## config.mk

```make
export PLATFORM = ihp-sg13g2
export DESIGN_NAME = frame_mem_arbiter
export DESIGN_NICKNAME = d
export VERILOG_FILES = /design/src/rtl/fm_arb_pkg.sv /design/src/rtl/fm_arb_pick.sv /design/src/rtl/frame_mem_arbiter.sv
export SDC_FILE = /design/constraint.sdc
export NUM_CORES = 1
export LEC_CHECK = 0
export BUFFER_PORTS_ARGS = -buffer_cell sg13g2_buf_2
export CAP_MARGIN = 15
export CELL_PAD_IN_SITES_DETAIL_PLACEMENT = 0
export CELL_PAD_IN_SITES_GLOBAL_PLACEMENT = 1
export CORE_MARGIN = 20
export CORE_UTILIZATION = 25
export CTS_CLUSTER_SIZE = 8
export DETAILED_ROUTE_END_ITERATION = 6
export GPL_TIMING_DRIVEN = 0
export PLACE_DENSITY_LB_ADDON = 0.1
export SYNTH_ARGS = -nofsm -noshare
export SYNTH_HDL_FRONTEND = slang
export SYNTH_SLANG_ARGS = --single-unit
```

## constraint.sdc

```tcl
create_clock -name iCLK -period 1.4 [get_ports iCLK]
set_input_delay 0.14 -clock iCLK [delete_from_list [all_inputs] [get_ports iCLK]]
set_output_delay 0.14 -clock iCLK [all_outputs]
set_load 0.02 [all_outputs]
```

## src/rtl/fm_arb_pkg.sv

```systemverilog
// Shared definitions for the frame memory arbiter.
//   state_t   : burst sequencer states (IDLE -> CMD -> DATA -> DONE)
//   REQ_WR/RD : requester identifiers used for the round-robin pointer,
//               the winner select and the latched burst direction.
package fm_arb_pkg;

  typedef enum logic [1:0] {
    IDLE = 2'd0,
    CMD  = 2'd1,
    DATA = 2'd2,
    DONE = 2'd3
  } state_t;

  localparam logic REQ_WR = 1'b0;
  localparam logic REQ_RD = 1'b1;

endpackage

```

## src/rtl/fm_arb_pick.sv

```systemverilog
// Combinational winner select between the camera writer and display reader.
// Ports:
//   wr_req, rd_req : pending burst requests
//   rd_urgent      : display FIFO below its low-water mark
//   wr_wait/rd_wait: consecutive lost arbitrations per requester
//   rr_ptr         : side favoured when both request with no override
//   valid          : at least one requester is asking
//   winner         : REQ_WR or REQ_RD (meaningful only when valid)
module fm_arb_pick
  import fm_arb_pkg::*;
#(
  parameter int MAX_WAIT = 4,
  parameter int WAIT_W   = 3
) (
  input  logic              wr_req,
  input  logic              rd_req,
  input  logic              rd_urgent,
  input  logic [WAIT_W-1:0] wr_wait,
  input  logic [WAIT_W-1:0] rd_wait,
  input  logic              rr_ptr,
  output logic              valid,
  output logic              winner
);

  localparam logic [WAIT_W-1:0] WAIT_MAX = WAIT_W'(MAX_WAIT);

  // NOTE: every output gets a default before any branch, so no path through
  // the block leaves a value unassigned and no latch is inferred.
  always_comb begin
    valid  = wr_req | rd_req;
    winner = REQ_WR;
    // A starved requester beats even an urgent read.
    if (wr_req && wr_wait == WAIT_MAX) begin
      winner = REQ_WR;
    end else if (rd_req && rd_wait == WAIT_MAX) begin
      winner = REQ_RD;
    end else if (rd_urgent && rd_req) begin
      winner = REQ_RD;
    end else if (wr_req && rd_req) begin
      winner = rr_ptr;
    end else if (rd_req) begin
      winner = REQ_RD;
    end
  end

endmodule

```

## src/rtl/frame_mem_arbiter.sv

```systemverilog
// Shares one burst memory command port between the camera frame writer and
// the display frame reader. One burst is in flight at a time; completion is
// detected by counting data beats against the latched burst length.
// Ports:
//   iCLK, iRST                  : clock, synchronous active-high reset
//   iWR_REQ/ADDR/LEN, oWR_GNT   : writer request, burst fields, grant pulse
//   oWR_DONE                    : pulse after the last write beat
//   iRD_REQ/ADDR/LEN/URGENT     : reader request, burst fields, urgency
//   oRD_GNT, oRD_DONE           : reader grant / completion pulses
//   oMEM_CMD_VALID/iMEM_CMD_READY, oMEM_CMD_WR, oMEM_ADDR, oMEM_LEN
//                               : command to the memory bridge
//   iMEM_BEAT                   : one data beat transferred
//   oBUSY                       : sequencer not idle
//   oERR                        : sticky, a beat arrived outside DATA
module frame_mem_arbiter
  import fm_arb_pkg::*;
#(
  parameter int ADDR_W   = 32,
  parameter int LEN_W    = 8,
  parameter int MAX_WAIT = 4
) (
  input  logic              iCLK,
  input  logic              iRST,
  input  logic              iWR_REQ,
  input  logic [ADDR_W-1:0] iWR_ADDR,
  input  logic [LEN_W-1:0]  iWR_LEN,
  output logic              oWR_GNT,
  output logic              oWR_DONE,
  input  logic              iRD_REQ,
  input  logic [ADDR_W-1:0] iRD_ADDR,
  input  logic [LEN_W-1:0]  iRD_LEN,
  input  logic              iRD_URGENT,
  output logic              oRD_GNT,
  output logic              oRD_DONE,
  output logic              oMEM_CMD_VALID,
  input  logic              iMEM_CMD_READY,
  output logic              oMEM_CMD_WR,
  output logic [ADDR_W-1:0] oMEM_ADDR,
  output logic [LEN_W-1:0]  oMEM_LEN,
  input  logic              iMEM_BEAT,
  output logic              oBUSY,
  output logic              oERR
);

  localparam int WAIT_W = $clog2(MAX_WAIT + 1);
  localparam logic [WAIT_W-1:0] WAIT_MAX = WAIT_W'(MAX_WAIT);

  state_t              state_q, state_d;
  logic                cmd_wr_q;
  logic [ADDR_W-1:0]   addr_q;
  logic [LEN_W-1:0]    len_q;
  logic [LEN_W-1:0]    beat_cnt_q;
  logic [WAIT_W-1:0]   wr_wait_q, rd_wait_q;
  logic                rr_ptr_q;
  logic                wr_gnt_q, rd_gnt_q;
  logic                err_q;
  logic                pick_valid, pick_winner;
  logic                grant;

  fm_arb_pick #(
    .MAX_WAIT (MAX_WAIT),
    .WAIT_W   (WAIT_W)
  ) u_pick (
    .wr_req    (iWR_REQ),
    .rd_req    (iRD_REQ),
    .rd_urgent (iRD_URGENT),
    .wr_wait   (wr_wait_q),
    .rd_wait   (rd_wait_q),
    .rr_ptr    (rr_ptr_q),
    .valid     (pick_valid),
    .winner    (pick_winner)
  );

  // Requests only matter while idle; anything raised mid-burst waits.
  assign grant = (state_q == IDLE) && pick_valid;

  always_comb begin
    state_d = state_q;
    case (state_q)
      IDLE:    if (pick_valid) state_d = CMD;
      CMD:     if (iMEM_CMD_READY) state_d = DATA;
      DATA:    if (iMEM_BEAT && beat_cnt_q == len_q) state_d = DONE;
      DONE:    state_d = IDLE;
      default: state_d = IDLE;
    endcase
  end

  // NOTE: all state below updates with non-blocking assignments so every
  // register samples pre-edge values regardless of statement order.
  always_ff @(posedge iCLK) begin
    if (iRST) begin
      state_q    <= IDLE;
      cmd_wr_q   <= 1'b0;
      addr_q     <= '0;
      len_q      <= '0;
      beat_cnt_q <= '0;
      wr_wait_q  <= '0;
      rd_wait_q  <= '0;
      rr_ptr_q   <= REQ_WR;
      wr_gnt_q   <= 1'b0;
      rd_gnt_q   <= 1'b0;
      err_q      <= 1'b0;
    end else begin
      state_q  <= state_d;
      wr_gnt_q <= 1'b0;
      rd_gnt_q <= 1'b0;

      if (grant) begin
        cmd_wr_q   <= (pick_winner == REQ_WR);
        addr_q     <= (pick_winner == REQ_WR) ? iWR_ADDR : iRD_ADDR;
        len_q      <= (pick_winner == REQ_WR) ? iWR_LEN  : iRD_LEN;
        beat_cnt_q <= '0;
        wr_gnt_q   <= (pick_winner == REQ_WR);
        rd_gnt_q   <= (pick_winner == REQ_RD);
        rr_ptr_q   <= ~pick_winner;
        // Winner restarts its wait; the loser ages only if it was asking.
        if (pick_winner == REQ_WR) begin
          wr_wait_q <= '0;
          if (!iRD_REQ)                  rd_wait_q <= '0;
          else if (rd_wait_q != WAIT_MAX) rd_wait_q <= rd_wait_q + 1'b1;
        end else begin
          rd_wait_q <= '0;
          if (!iWR_REQ)                  wr_wait_q <= '0;
          else if (wr_wait_q != WAIT_MAX) wr_wait_q <= wr_wait_q + 1'b1;
        end
      end

      if (state_q == DATA && iMEM_BEAT) beat_cnt_q <= beat_cnt_q + 1'b1;
      if (state_q != DATA && iMEM_BEAT) err_q <= 1'b1;
    end
  end

  assign oWR_GNT        = wr_gnt_q;
  assign oRD_GNT        = rd_gnt_q;
  assign oMEM_CMD_VALID = (state_q == CMD);
  assign oMEM_CMD_WR    = cmd_wr_q;
  assign oMEM_ADDR      = addr_q;
  assign oMEM_LEN       = len_q;
  assign oWR_DONE       = (state_q == DONE) && cmd_wr_q;
  assign oRD_DONE       = (state_q == DONE) && !cmd_wr_q;
  assign oBUSY          = (state_q != IDLE);
  assign oERR           = err_q;

endmodule

```

Word-level counts from Yosys, hierarchy flattened
Index checks and enable logic that the tools add are counted.
- add/sub/neg operators: 3
- multipliers: 0
- div/mod/pow operators: 0
- order comparisons: 0
- equal/unequal tests: 14
- shift operators: 0
- multiplexer cells: 19
- bitwise operators: 3
- reductions and logical operators: 18
- operators by type and width (cell ; count):
    $mux 32 ; 1
    $mux 8 ; 3
    $mux 3 ; 6
    $logic_and 1x1->1 ; 10
    $add 8x1->8 const B ; 1
    $eq 8x8->1 ; 1
    $pmux 2 s4 ; 1
    $add 3x1->3 const B ; 2
    $eq 3x3->1 const B ; 2
    $mux 2 ; 3
    $ne 2x2->1 const B ; 3
    $ne 3x3->1 const B ; 2
    $mux 1 ; 5
    $eq 2x2->1 const B ; 2
    $reduce_and 2->1 ; 2
    $reduce_bool 2->1 ; 2
    $ne 3x1->1 const B ; 1
    $ne 3x2->1 const B ; 1
    $reduce_and 3->1 ; 1
    $eq 2x1->1 const B ; 1
    $logic_not 2->1 ; 1
    $ne 2x1->1 const B ; 1
    $not 1->1 ; 2
    $reduce_or 2->1 ; 1
    2 further kinds ; 2
- register bits after elaboration: 60
- latch bits: 0
- memory bits (writable): 0
- ROM bits: 0
- bits of input ports: 87
- word-level logic and storage cells: 67
- memories: 0

Depth between registers and ports, before layout
Gate-level depths: netlist (run 1).
- word-level depth: 7
- gate-level depth with buffers: 7
- depth with buffers taken out: 6

By module
A second synthesis (run 1) with hierarchy kept.
- cells, all modules: 359
- area total of the unflattened synthesis: 5934.9 µm²
- by module, submodules not included (module ; times used ; cells an instance ; area each (µm²) ; seq. area each (µm²)):
    frame_mem_arbiter ; 1 ; 350 ; 5862.3 ; 2939.3
    fm_arb_pick ; 1 ; 9 ; 72.6 ; 0.0

Least setup slack after synthesis (run 1)
OpenSTA, ideal clock, no wires.
- path kind: register to register
- start: register rr_ptr_q
- end: register wr_wait_q[0]
- setup time: 0.126 ns
- data arrival time: 0.857 ns
- required time: 1.274 ns
- slack: 0.417 ns
- cell stages (with the launch flop): 7
- buffers on the path: 1
- cell sequence: dfrbpq_1 nor2_1 and2_1 a21oi_2 buf_8 nand3_1 a21oi_1
- cells in the longest elaborated chain, start to end: 6
- elaborated cells on any way between the ends: 7
- those cells by class: 1 x eq/ne; 5 x mux; 1 x reduce/logical
- ends and longest elaborated chain (element ; RTL line ; RTL):
    from (decl) ; frame_mem_arbiter.sv:54 ; logic rr_ptr_q;
    from (signal assigned) ; frame_mem_arbiter.sv:115 ; rr_ptr_q <= ~pick_winner;
    $mux 1 (*) ; fm_arb_pick.sv:39 ; end else if (wr_req && rd_req) begin
    $mux 1 (*) ; fm_arb_pick.sv:37 ; end else if (rd_urgent && rd_req) begin
    $mux 1 (*) ; fm_arb_pick.sv:35 ; end else if (rd_req && rd_wait == WAIT_MAX) begin
    $mux 1 (*) ; fm_arb_pick.sv:33 ; if (wr_req && wr_wait == WAIT_MAX) begin
    $ne 3x2->1 (no source line) ; - ;
    $reduce_and 2->1 (no source line) ; - ;
    to (signal assigned) ; frame_mem_arbiter.sv:124 ; else if (wr_wait_q != WAIT_MAX) wr_wait_q <= wr_wait_q + 1'b1;
    to (decl) ; frame_mem_arbiter.sv:53 ; logic [WAIT_W-1:0] wr_wait_q, rd_wait_q;
Every way passes the cells marked *; elsewhere a longest branch is shown, timed or not.
A chain may end at the register's enable or synchronous reset.

Worst setup path after layout (run 1)
- start: register state_q[1]
- end: register wr_wait_q[2]
- cells in the longest elaborated chain, start to end: 3
- ends and longest elaborated chain (element ; RTL line ; RTL):
    from (decl) ; frame_mem_arbiter.sv:48 ; state_t state_q, state_d;
    from (signal assigned) ; frame_mem_arbiter.sv:104 ; state_q <= state_d;
    $logic_not 2->1 ; frame_mem_arbiter.sv:75 ; assign grant = (state_q == IDLE) && pick_valid;
    $logic_and 1x1->1 ; frame_mem_arbiter.sv:75 ;
    $reduce_and 2->1 (no source line) ; - ;
No other way between the ends.

==> metrics.yaml, run 1 <==
power:
  p_per_area_nw_per_um2: 648
  ir_drop_uv: 8310
  p_leak_uw: 0.892
  power.total_uw: 5810
placed_design:
  post-place-ws_ns: -0.163
  dp_hpwl_mm: 14.3
  io_buffers: 134
  gp_congestion: 0.554
  placed_cells: 588
synth:
  yosysWarnings: 1
  ys_ff_latch: 60
  synth_top_area_cell: "dfrbpq_1"
  syn_inst: 370
  netlist.area_leader.share: 0.504
  ys_seq_area_frac: 0.504
  syn_area_per_cell_um2: 15.8
  ys_types: 28
  yosys-top-cells-area: "dfrbpq_1 50%, a21oi_1 16%, o21ai_1 8.4%"
  synthesis.area_um2: 5840
sta:
  drv_fanout: 1
  fin_crit_ns: 1.28
  fmax_ghz: 0.783
  layout_setup_ws_ns: 0.123
  drv_slew: 0
  hold_ws_ns: 0.0187
  post-route-period-util: 0.912
  tightestPinTransition_ns: 0.271
  clock-skew-final_ns: 0.00271
  maxSlewHeadroom: 0.892
  hold_violations: 0
  tns_ns: 0
  setup_viol: 0
global_route:
  use_metal3: 0.107
  grt_pass1_wl_mm: 26.3
  top_usage_layer: "Metal2"
  antenna_found_initial: 0
  overflow: 0
  grt_max_degree: 17
  grt_pass1_vias: 3615
  grtUsageTotal: 0.0665
  use_metal2: 0.165
  grtUsagemetal4: 0
finish:
  antenna_cells: 0
  area_growth_pct: 53.7
  multi_input_area_um2: 2470
  final_cells: 641
  nets: 726
  area.sequential_um2: 2940
  fillers: 1502
  drive_above_1_share: 0.296
drt:
  routed_via_density: 5.12
  num_vias: 3282
  drtIter0Drc: 90
  drc: 0
  first_pass_iters: 4
  ant_nets: 0
  wirelength_mm: 17.9
  detail_route.wl_per_cell_um: 27.9
critical_path:
  setup.worst_path.class: "reg -> reg"
  cp_top_family: "buffers and inverters"
  worstPathArrival_ns: 1.45
  endpoint_kind: "flop"
  cp_max_fo: 8
  critPathMaxStageDelay_ns: 0.21
  crit_required_ns: 1.57
  critPathBufInv: 3
  cpMaxStageDelayCell: "dfrbpq_1"
  cp_cell_sequence: "nor2_2 > o21ai_1 > buf_1 > buf_2 > buf_1 > o21ai_1 > nand3_1 > a21oi_1"
  cp-start-kind: "flop"
floorplan:
  rows: 39
  ios: 135
  die-area_um2: 37200
  initial_core_util: 0.259
  well_tap_count: 0
  die_h_um: 193
  core_area_um2: 22500
  fp.dieW_um: 193
worst_hold_path:
  hold_path_class: "in -> reg"
run_status:
  violations: "max-fanout violations"
  outcome: "finished, violations left"
cts:
  cts.sinks: 60
  clock_latency_ns: 0.30
  clockBufferDepth: 2
  cts_tree: "built"
  cts_max_level: 4
  numCtsBuffers: 17
  clk_pin_slew_ns: 0.03
  cts_root_buffer: "buf_8"
flow_run:
  drv_cap: 0
[kinds of logic (layout without fill, tap and decap cells)]
kind of cell / Yosys count / in the layout / share of synthesized area
other: 1 / 60 / 0.00124
AOI/OAI and AO/OA: 162 / 162 / 0.255
and+or+nand+nor: 101 / 101 / 0.148
buffers and inverters: 38 / 250 / 0.0727
xor gates and xnor gates: 8 / 8 / 0.0199
DFF: 60 / 60 / 0.504
[power breakdown]
group,internal (uW),switching [uW]
combinational,373,481
sequential,2530,64.9
clock,1720,653
total,4610,1200
[timing repair]
| item | CTS | global route |
|---|---|---|
| endpoints found under the setup margin | 32 | 36 |
| setup buffers | 3 | 2 |
| hold buffers | 26 | 1 |
| pin swaps | 1 | 1 |
| hold endpoints to repair | 26 | 1 |
| resized for setup | 5 | 12 |
[path summary, 6_finish.rpt]
| check | startpoint | end | slack [ns] | cells past startpoint |
|---|---|---|---|---|
| worst max-delay path | state_q[1] | wr_wait_q[2] | 0.12 | 8 |
| worst max register to register | state_q[1] | wr_wait_q[2] | 0.12 | 8 |
| worst min register to register | oERR | oERR | 0.28 | 2 |
| worst min-delay path | iWR_ADDR[5] | oMEM_ADDR[5] | 0.02 | 3 |
[routing by layer]
metal | part of all wire | wire length [um] | vias to the layer above
Metal1 | - | - | 1815
Metal3 | 0.45 | 8060 | 26
Metal5 | 0 | 0 | -
Metal2 | 0.54 | 9670 | 1441
Metal4 | 0.0087 | 156 | 0
[worst register-to-register path, delay by kind of cell, from the launching register on]
kind,cells,stage delay [ns]
AO/OA/AOI/OAI,3,0.28
AND/OR/NAND/NOR,2,0.24
buffers and inverters,3,0.44
flip-flops,1,0.21
[flip-flops by register name, indices dropped and copies added, names as in the netlist]
signal,count
oERR,1
oMEM_LEN,8
wr_wait_q,3
oMEM_ADDR,32
rr_ptr_q,1
oRD_GNT,1
state_q,2
oWR_GNT,1
rd_wait_q,3
beat_cnt_q,8
[cell usage in the layout (no fill, tap or decap)]
master	synthesis	routed
a21o_1	3	3
a21oi_1	104	104
a21oi_2	1	1
and2_1	4	4
and3_1	2	2
and4_1	2	2
buf_1	11	26
buf_16	0	16
buf_2	7	153
buf_4	1	3
buf_8	9	11
dfrbpq_1	60	60
dlygate4sd3_1	0	27
inv_1	10	13
inv_2	0	1
nand2_1	53	53
nand2b_1	3	3
nand2b_2	2	2
nand3_1	4	4
nand3b_1	3	3
nand4_1	5	5
nor2_1	8	8
nor2_2	2	2
nor2b_1	7	6
nor2b_2	0	1
nor3_1	4	4
nor4_1	1	1
o21ai_1	54	54
or3_1	1	1
tiehi	1	60
xnor2_1	6	6
xor2_1	2	2
[metrics by stage]
step                instance area [um2]  utilization
floorplan                          6270            -
global placement                   7480        0.332
detailed placement                 7660        0.341
CTS                                8910        0.396
global route                       8970        0.399
finish                             8970        0.399
[area by class of cell]
type                            count  area share
Sequential cell                    60       0.328
Tie cell                           60      0.0486
Timing Repair Buffer              191       0.215
Clock inverter                      4     0.00243
Clock buffer                       17      0.0836
Buffer                             28      0.0413
Multi-Input combinational cell    271       0.275
Inverter                           10     0.00627
[synth_stat cells, drive strengths merged]
library cell,instances
a21oi,105
dfrbpq,60
o21ai,54
nand2,53
buf,28
inv,10
nor2,10
nor2b,7
xnor2,6
nand2b,5
nand4,5
and2,4
nand3,4
nor3,4
a21o,3
nand3b,3
and3,2
and4,2
xor2,2
nor4,1
or3,1
tiehi,1
Note: power is estimated with default switching activity, not from simulation.
==> run 2, diff against run 1 <==
--- a/config.mk
+++ b/config.mk
@@ -15,6 +15,7 @@
 export DETAILED_ROUTE_END_ITERATION = 6
 export GPL_TIMING_DRIVEN = 0
 export PLACE_DENSITY_LB_ADDON = 0.1
+export RECOVER_POWER = 50
 export SYNTH_ARGS = -nofsm -noshare
 export SYNTH_HDL_FRONTEND = slang
 export SYNTH_SLANG_ARGS = --single-unit
==> metrics.yaml, run 2 (synthesis gave the netlist of run 1 again) <==
floorplan:
  die-area_um2: 37200  # unchanged
  fp.dieW_um: 193  # unchanged
  initial_core_util: 0.259  # unchanged
  die_h_um: 193  # unchanged
  rows: 39  # unchanged
  ios: 135  # unchanged
  core_area_um2: 22500  # unchanged
  well_tap_count: 0  # unchanged
cts:
  numCtsBuffers: 17  # unchanged
  clock_latency_ns: 0.30  # about the same
  cts_root_buffer: "buf_8"  # unchanged
  clk_pin_slew_ns: 0.03  # about the same
  cts_tree: "built"  # unchanged
  cts.sinks: 60  # unchanged
  cts_max_level: 4  # unchanged
  clockBufferDepth: 2  # unchanged
global_route:
  grt_pass1_vias: 3615  # unchanged
  grt_max_degree: 17  # unchanged
  overflow: 0  # unchanged
  grt_pass1_wl_mm: 26.3  # unchanged
  grtUsageTotal: 0.0665  # unchanged
  antenna_found_initial: 0  # unchanged
sta:
  hold_violations: 0  # unchanged
  drv_slew: 0  # unchanged
  hold_ws_ns: 0.0174  # was 0.0187 ns
  tns_ns: 0  # unchanged
  tightestPinTransition_ns: 0.268  # was 0.271 ns
  post-route-period-util: 0.905  # was 0.912
  maxSlewHeadroom: 0.893  # was 0.892
  drv_fanout: 1  # unchanged
  fmax_ghz: 0.790  # was 0.783 GHz
  setup_viol: 0  # unchanged
  fin_crit_ns: 1.27  # was 1.28 ns
  clock-skew-final_ns: 0.00259  # was 0.00271 ns
placed_design:
  dp_hpwl_mm: 14.3  # unchanged
  io_buffers: 134  # unchanged
  gp_congestion: 0.554  # unchanged
finish:
  drive_above_1_share: 0.222  # was 0.296
  final_cell_mix: "105 x buf_2, 104 x a21oi_1, 74 x buf_1"  # was 153 x buf_2, 104 x a21oi_1, 60 x dfrbpq_1, 60 x tiehi, 54 x o21ai_1
  fillers: 1519  # was 1502
  antenna_cells: 0  # unchanged
  area.sequential_um2: 2940  # unchanged
  nets: 726  # unchanged
  utilization: 0.395  # was 0.399
  area_growth_pct: 52.2  # was 53.7%
  multi_input_area_um2: 2470  # unchanged
  final_common_cell: "buf_2"  # unchanged
  largest_reg_flops: 32  # unchanged
critical_path:
  setup.worst_path.class: "reg -> reg"  # unchanged
  r2r_start: "state_q[1]"  # unchanged
  endpoint_kind: "flop"  # unchanged
  crit_required_ns: 1.57  # about the same
  worstPathArrival_ns: 1.44  # was 1.45 ns
  worstSetupStartpoint: "state_q[1]"  # unchanged
  cp_max_fo: 8  # unchanged
  cp-start-kind: "flop"  # unchanged
drt:
  ant_nets: 0  # unchanged
  drtIter0Drc: 80  # was 90
  num_vias: 3262  # was 3282
  first_pass_iters: 4  # unchanged
  wl_metal4_um: 97  # was 156 um
  wl_metal3_mm: 8.08  # was 8.06 mm
  routed_via_density: 5.09  # was 5.12
  wl_metal2_mm: 9.63  # was 9.67 mm
  wirelength_mm: 17.8  # was 17.9 mm
  detail_route.wl_per_cell_um: 27.8  # was 27.9 um
  drc: 0  # unchanged
  top_layer: "Metal4"  # unchanged
power:
  p_sw_frac: 0.207  # was 0.206
  p_clk_frac: 0.410  # was 0.407
  ir_drop_uv: 7430  # was 8310 uV
  pwr-share-seq: 0.448  # was 0.446
  p_int_uw: 4580  # was 4610 uW
  p_sw_uw: 1190  # was 1200 uW
  p_leak_uw: 0.892  # about the same
  p_per_area_nw_per_um2: 651  # was 648 nW/um2
  p_comb_frac: 0.142  # was 0.147
worst_hold_path:
  holdCritStartpoint: "iWR_ADDR[5]"  # unchanged
  hold_path_class: "in -> reg"  # unchanged
run_status:
  violations: "max-fanout violations"  # unchanged
  outcome: "finished, violations left"  # unchanged
flow_run:
  drv_cap: 0  # unchanged
==> run 2: worst paths after layout <==
check	to	slack [ns]	depth (start not counted)
setup / recovery	wr_wait_q[2]	0.13	8
hold / removal	oMEM_ADDR[5]	0.02	3
setup reg to reg	wr_wait_q[2]	0.13	8
hold reg to reg	oERR	0.28	2
==> run 2: power by group through the flow <==
stage | Combinational [uW] | Clock, uW | Sequential (uW)
2_1_floorplan | 338 | 0 | 2680
3_3_place_gp | 760 | 0 | 2610
3_5_place_dp | 801 | 0 | 2610
4_1_cts | 859 | 2430 | 2590
5_1_grt | 921 | 2500 | 2610
6_report | 821 | 2370 | 2590
==> run 2: metrics by stage <==
| step | power (uW) | worst slack, ns | area [um2] | std cells |
|---|---|---|---|---|
| after global placement | 3370 | 0.179 | 7480 | 563 |
| after detailed placement | 3410 | -0.163 | 7660 | 588 |
| final | 5780 | 0.133 | 8880 | 641 |
| after floorplan | 3020 | 0.417 | 6270 | 429 |
| after CTS | 5880 | 0.00520 | 8910 | 638 |
| after global routing | 6030 | -0.0168 | 8880 | 641 |
==> run 2: critical path: stages (launching register included) <==
cell and delay [ns]:
dfrbpq_1 0.21, nor2_2 0.14, o21ai_1 0.07, buf_1 0.13, buf_2 0.12, buf_1 0.17, o21ai_1 0.13, nand3_1 0.10
a21oi_1 0.07
==> run 2: layer usage <==
layer | track usage | vias up
Metal2 | 0.165 | 1433
Metal4 | 0 | 0
Metal1 | - | 1813
Metal3 | 0.107 | 16
Metal5 | 0 | -
==> run 2: area by class of cell <==
class	instances	share of cell area
clock inverters	4	0.00245
clock buffers	17	0.0844
repair buffers	191	0.207
inverters	10	0.00633
flip-flops and latches	60	0.331
plain buffers	28	0.0417
multi-input cells	271	0.278
tie cells	60	0.0490
==> run 2: what timing repair did <==
| item | in CTS | in global routing |
|---|---|---|
| hold buffers | 26 | 1 |
| endpoints found under the hold margin | 26 | 1 |
| resized for setup | 5 | 12 |
| setup buffers | 3 | 2 |
| pin swaps | 1 | 1 |
| endpoints found under the setup margin | 32 | 36 |
==> run 3, diff against run 2 <==
==> constraint.sdc (replaced) <==
create_clock -name iCLK -period 1.1 [get_ports iCLK]
set_input_delay 0.22 -clock iCLK [delete_from_list [all_inputs] [get_ports iCLK]]
set_output_delay 0.22 -clock iCLK [all_outputs]
set_load 0.02 [all_outputs]
==> metrics.yaml, run 3 (synthesis gave the netlist of run 1 again) <==
run_status:
  outcome: "finished, violations left"  # unchanged
  violations: "max-fanout violations"  # unchanged
drt:
  detail_route.wl_per_cell_um: 29.0  # was 27.8 um
  drtIter0Drc: 88  # was 80
  wl_metal3_mm: 8.09  # was 8.08 mm
  routed_via_density: 5.19  # was 5.09
  wirelength_mm: 18.2  # was 17.8 mm
  first_pass_iters: 4  # unchanged
  wl_metal4_um: 102  # was 97 um
  wl_metal2_mm: 10.0  # was 9.63 mm
  drc: 0  # unchanged
  ant_nets: 0  # unchanged
  num_vias: 3259  # was 3262
cts:
  cts_root_buffer: "buf_8"  # unchanged
  cts_max_level: 4  # unchanged
  hold_buffers: 0  # was 26
  clockBufferDepth: 2  # unchanged
  clk_pin_slew_ns: 0.03  # about the same
  numCtsBuffers: 17  # unchanged
  clock_latency_ns: 0.30  # about the same
  cts.sinks: 60  # unchanged
  cts_tree: "built"  # unchanged
floorplan:
  die-area_um2: 37200  # unchanged
  core_area_um2: 22500  # unchanged
  die_h_um: 193  # unchanged
  well_tap_count: 0  # unchanged
  ios: 135  # unchanged
  rows: 39  # unchanged
  initial_core_util: 0.259  # unchanged
  fp.dieW_um: 193  # unchanged
critical_path:
  crit_required_ns: 1.27  # was 1.57 ns
  setup.worst_path.class: "reg -> reg"  # unchanged
  r2r_cells: 8  # unchanged
  endpoint: "oMEM_ADDR[13]"  # was wr_wait_q[2]
  r2r_slack_ns: 0.03  # was 0.13 ns
  r2r_start: "wr_wait_q[2]"  # was state_q[1]
  r2r_end: "oMEM_ADDR[13]"  # was wr_wait_q[2]
  worstPathArrival_ns: 1.25  # was 1.44 ns
  worstSetupStartpoint: "wr_wait_q[2]"  # was state_q[1]
  cp_max_fo: 8  # unchanged
  endpoint_kind: "flop"  # unchanged
  cp-start-kind: "flop"  # unchanged
global_route:
  grt_max_degree: 17  # unchanged
  use_metal3: 0.107  # about the same
  top_usage_layer: "Metal2"  # unchanged
  grtUsageTotal: 0.0663  # was 0.0665
  use_metal2: 0.164  # was 0.165
  grt_pass1_wl_mm: 26.2  # was 26.3 mm
  grt_pass1_vias: 3566  # was 3615
  overflow: 0  # unchanged
  antenna_found_initial: 0  # unchanged
  grtUsagemetal4: 0  # unchanged
sta:
  rsz0062_at_grt: "yes"
  fmax_ghz: 0.930  # was 0.790 GHz
  maxSlewHeadroom: 0.893  # about the same
  post-route-period-util: 0.977  # was 0.905
  setup_viol: 0  # unchanged
  fin_crit_ns: 1.07  # was 1.27 ns
  clock-skew-final_ns: 0.00230  # was 0.00259 ns
  drv_fanout: 1  # unchanged
  layout_setup_ws_ns: 0.0252  # was 0.133 ns
  drv_slew: 0  # unchanged
  tightestPinTransition_ns: 0.268  # about the same
  hold_violations: 0  # unchanged
finish:
  drive_above_1_share: 0.420  # was 0.222
  utilization: 0.428  # was 0.395
  area_growth_pct: 65.1  # was 52.2%
  antenna_cells: 0  # unchanged
  final_cell_mix: "138 x buf_2, 67 x a21oi_1, 60 x tiehi"  # was 105 x buf_2, 104 x a21oi_1, 74 x buf_1
  final_common_cell: "buf_2"  # unchanged
  largest_reg_flops: 32  # unchanged
  nets: 713  # was 726
  fillers: 1439  # was 1519
  design_area_um2: 9640  # was 8880 um2
placed_design:
  gp_congestion: 0.554  # unchanged
  dp_hpwl_mm: 14.3  # unchanged
  post-place-ws_ns: -0.474  # was -0.163 ns
  io_buffers: 134  # unchanged
  placed_cell_area_um2: 7660  # unchanged
power:
  p_leak_uw: 0.873  # was 0.892 uW
  p_per_area_nw_per_um2: 804  # was 651 nW/um2
  ir_drop_uv: 11200  # was 7430 uV
  power.total_uw: 7750  # was 5780 uW
flow_run:
  drv_cap: 0  # unchanged
worst_hold_path:
  hold_path_class: "in -> reg"  # unchanged
==> run 3: report_power, final <==
| part | switching (uW) | internal (uW) |
|---|---|---|
| combinational | 705 | 719 |
| clock | 838 | 2180 |
| sequential | 81.1 | 3220 |
| total | 1620 | 6120 |
==> run 3: worst min-delay path by stage <==
stage / slack [ns] / endpoint / startpoint / cells after the start
2_1_floorplan: 0.29 / wr_wait_q[2] / wr_wait_q[2] / 2
3_3_place_gp: 0.28 / oERR / oERR / 2
3_5_place_dp: 0.28 / oERR / oERR / 2
4_1_cts: 0.07 / oMEM_ADDR[18] / iWR_ADDR[18] / 3
5_1_grt: 0.06 / oMEM_ADDR[2] / iWR_ADDR[2] / 3
6_report: 0.09 / oMEM_ADDR[2] / iWR_ADDR[2] / 3
==> run 3: stage by stage <==
stage	instances	hold WS, ns	TNS (ns)
6_report	628	0.0856	0
5_1_grt	628	0.0624	-0.532
4_1_cts	620	0.0679	0
3_5_place_dp	588	0.279	-18.33
3_3_place_gp	563	0.276	-6.06
2_1_floorplan	429	0.293	0
==> run 3: repair_timing <==
| item | in CTS | in global routing |
|---|---|---|
| gates resized for setup | 67 | 87 |
| setup endpoints to repair | 58 | 49 |
| setup buffers | 11 | 12 |
| pin swaps | 11 | 50 |
==> run 3: critical path: stages, from the launching register on <==
cell	delay [ns]
dfrbpq_2	0.19
nor2b_2	0.09
a21o_1	0.13
a21oi_2	0.13
buf_8	0.13
buf_16	0.07
buf_16	0.07
a21oi_1	0.06
a21oi_1	0.07
==> run 3: final cells by class <==
class / count / area, um2 / share of cell area
clock inverter: 4 / 21.8 / 0.00226
timing repair buffer: 181 / 2140 / 0.222
buffer: 25 / 535 / 0.0555
multi-input combinational: 271 / 2740 / 0.284
inverter: 10 / 56.2 / 0.00584
clock buffer: 17 / 749 / 0.0778
tie: 60 / 435 / 0.0452
sequential: 60 / 2960 / 0.307
==> run 3: layer usage <==
metal   up-vias  part of all wire
Metal5        -                 0
Metal3       22              0.44
Metal2     1440              0.55
Metal1     1797                 -
Metal4        0            0.0056
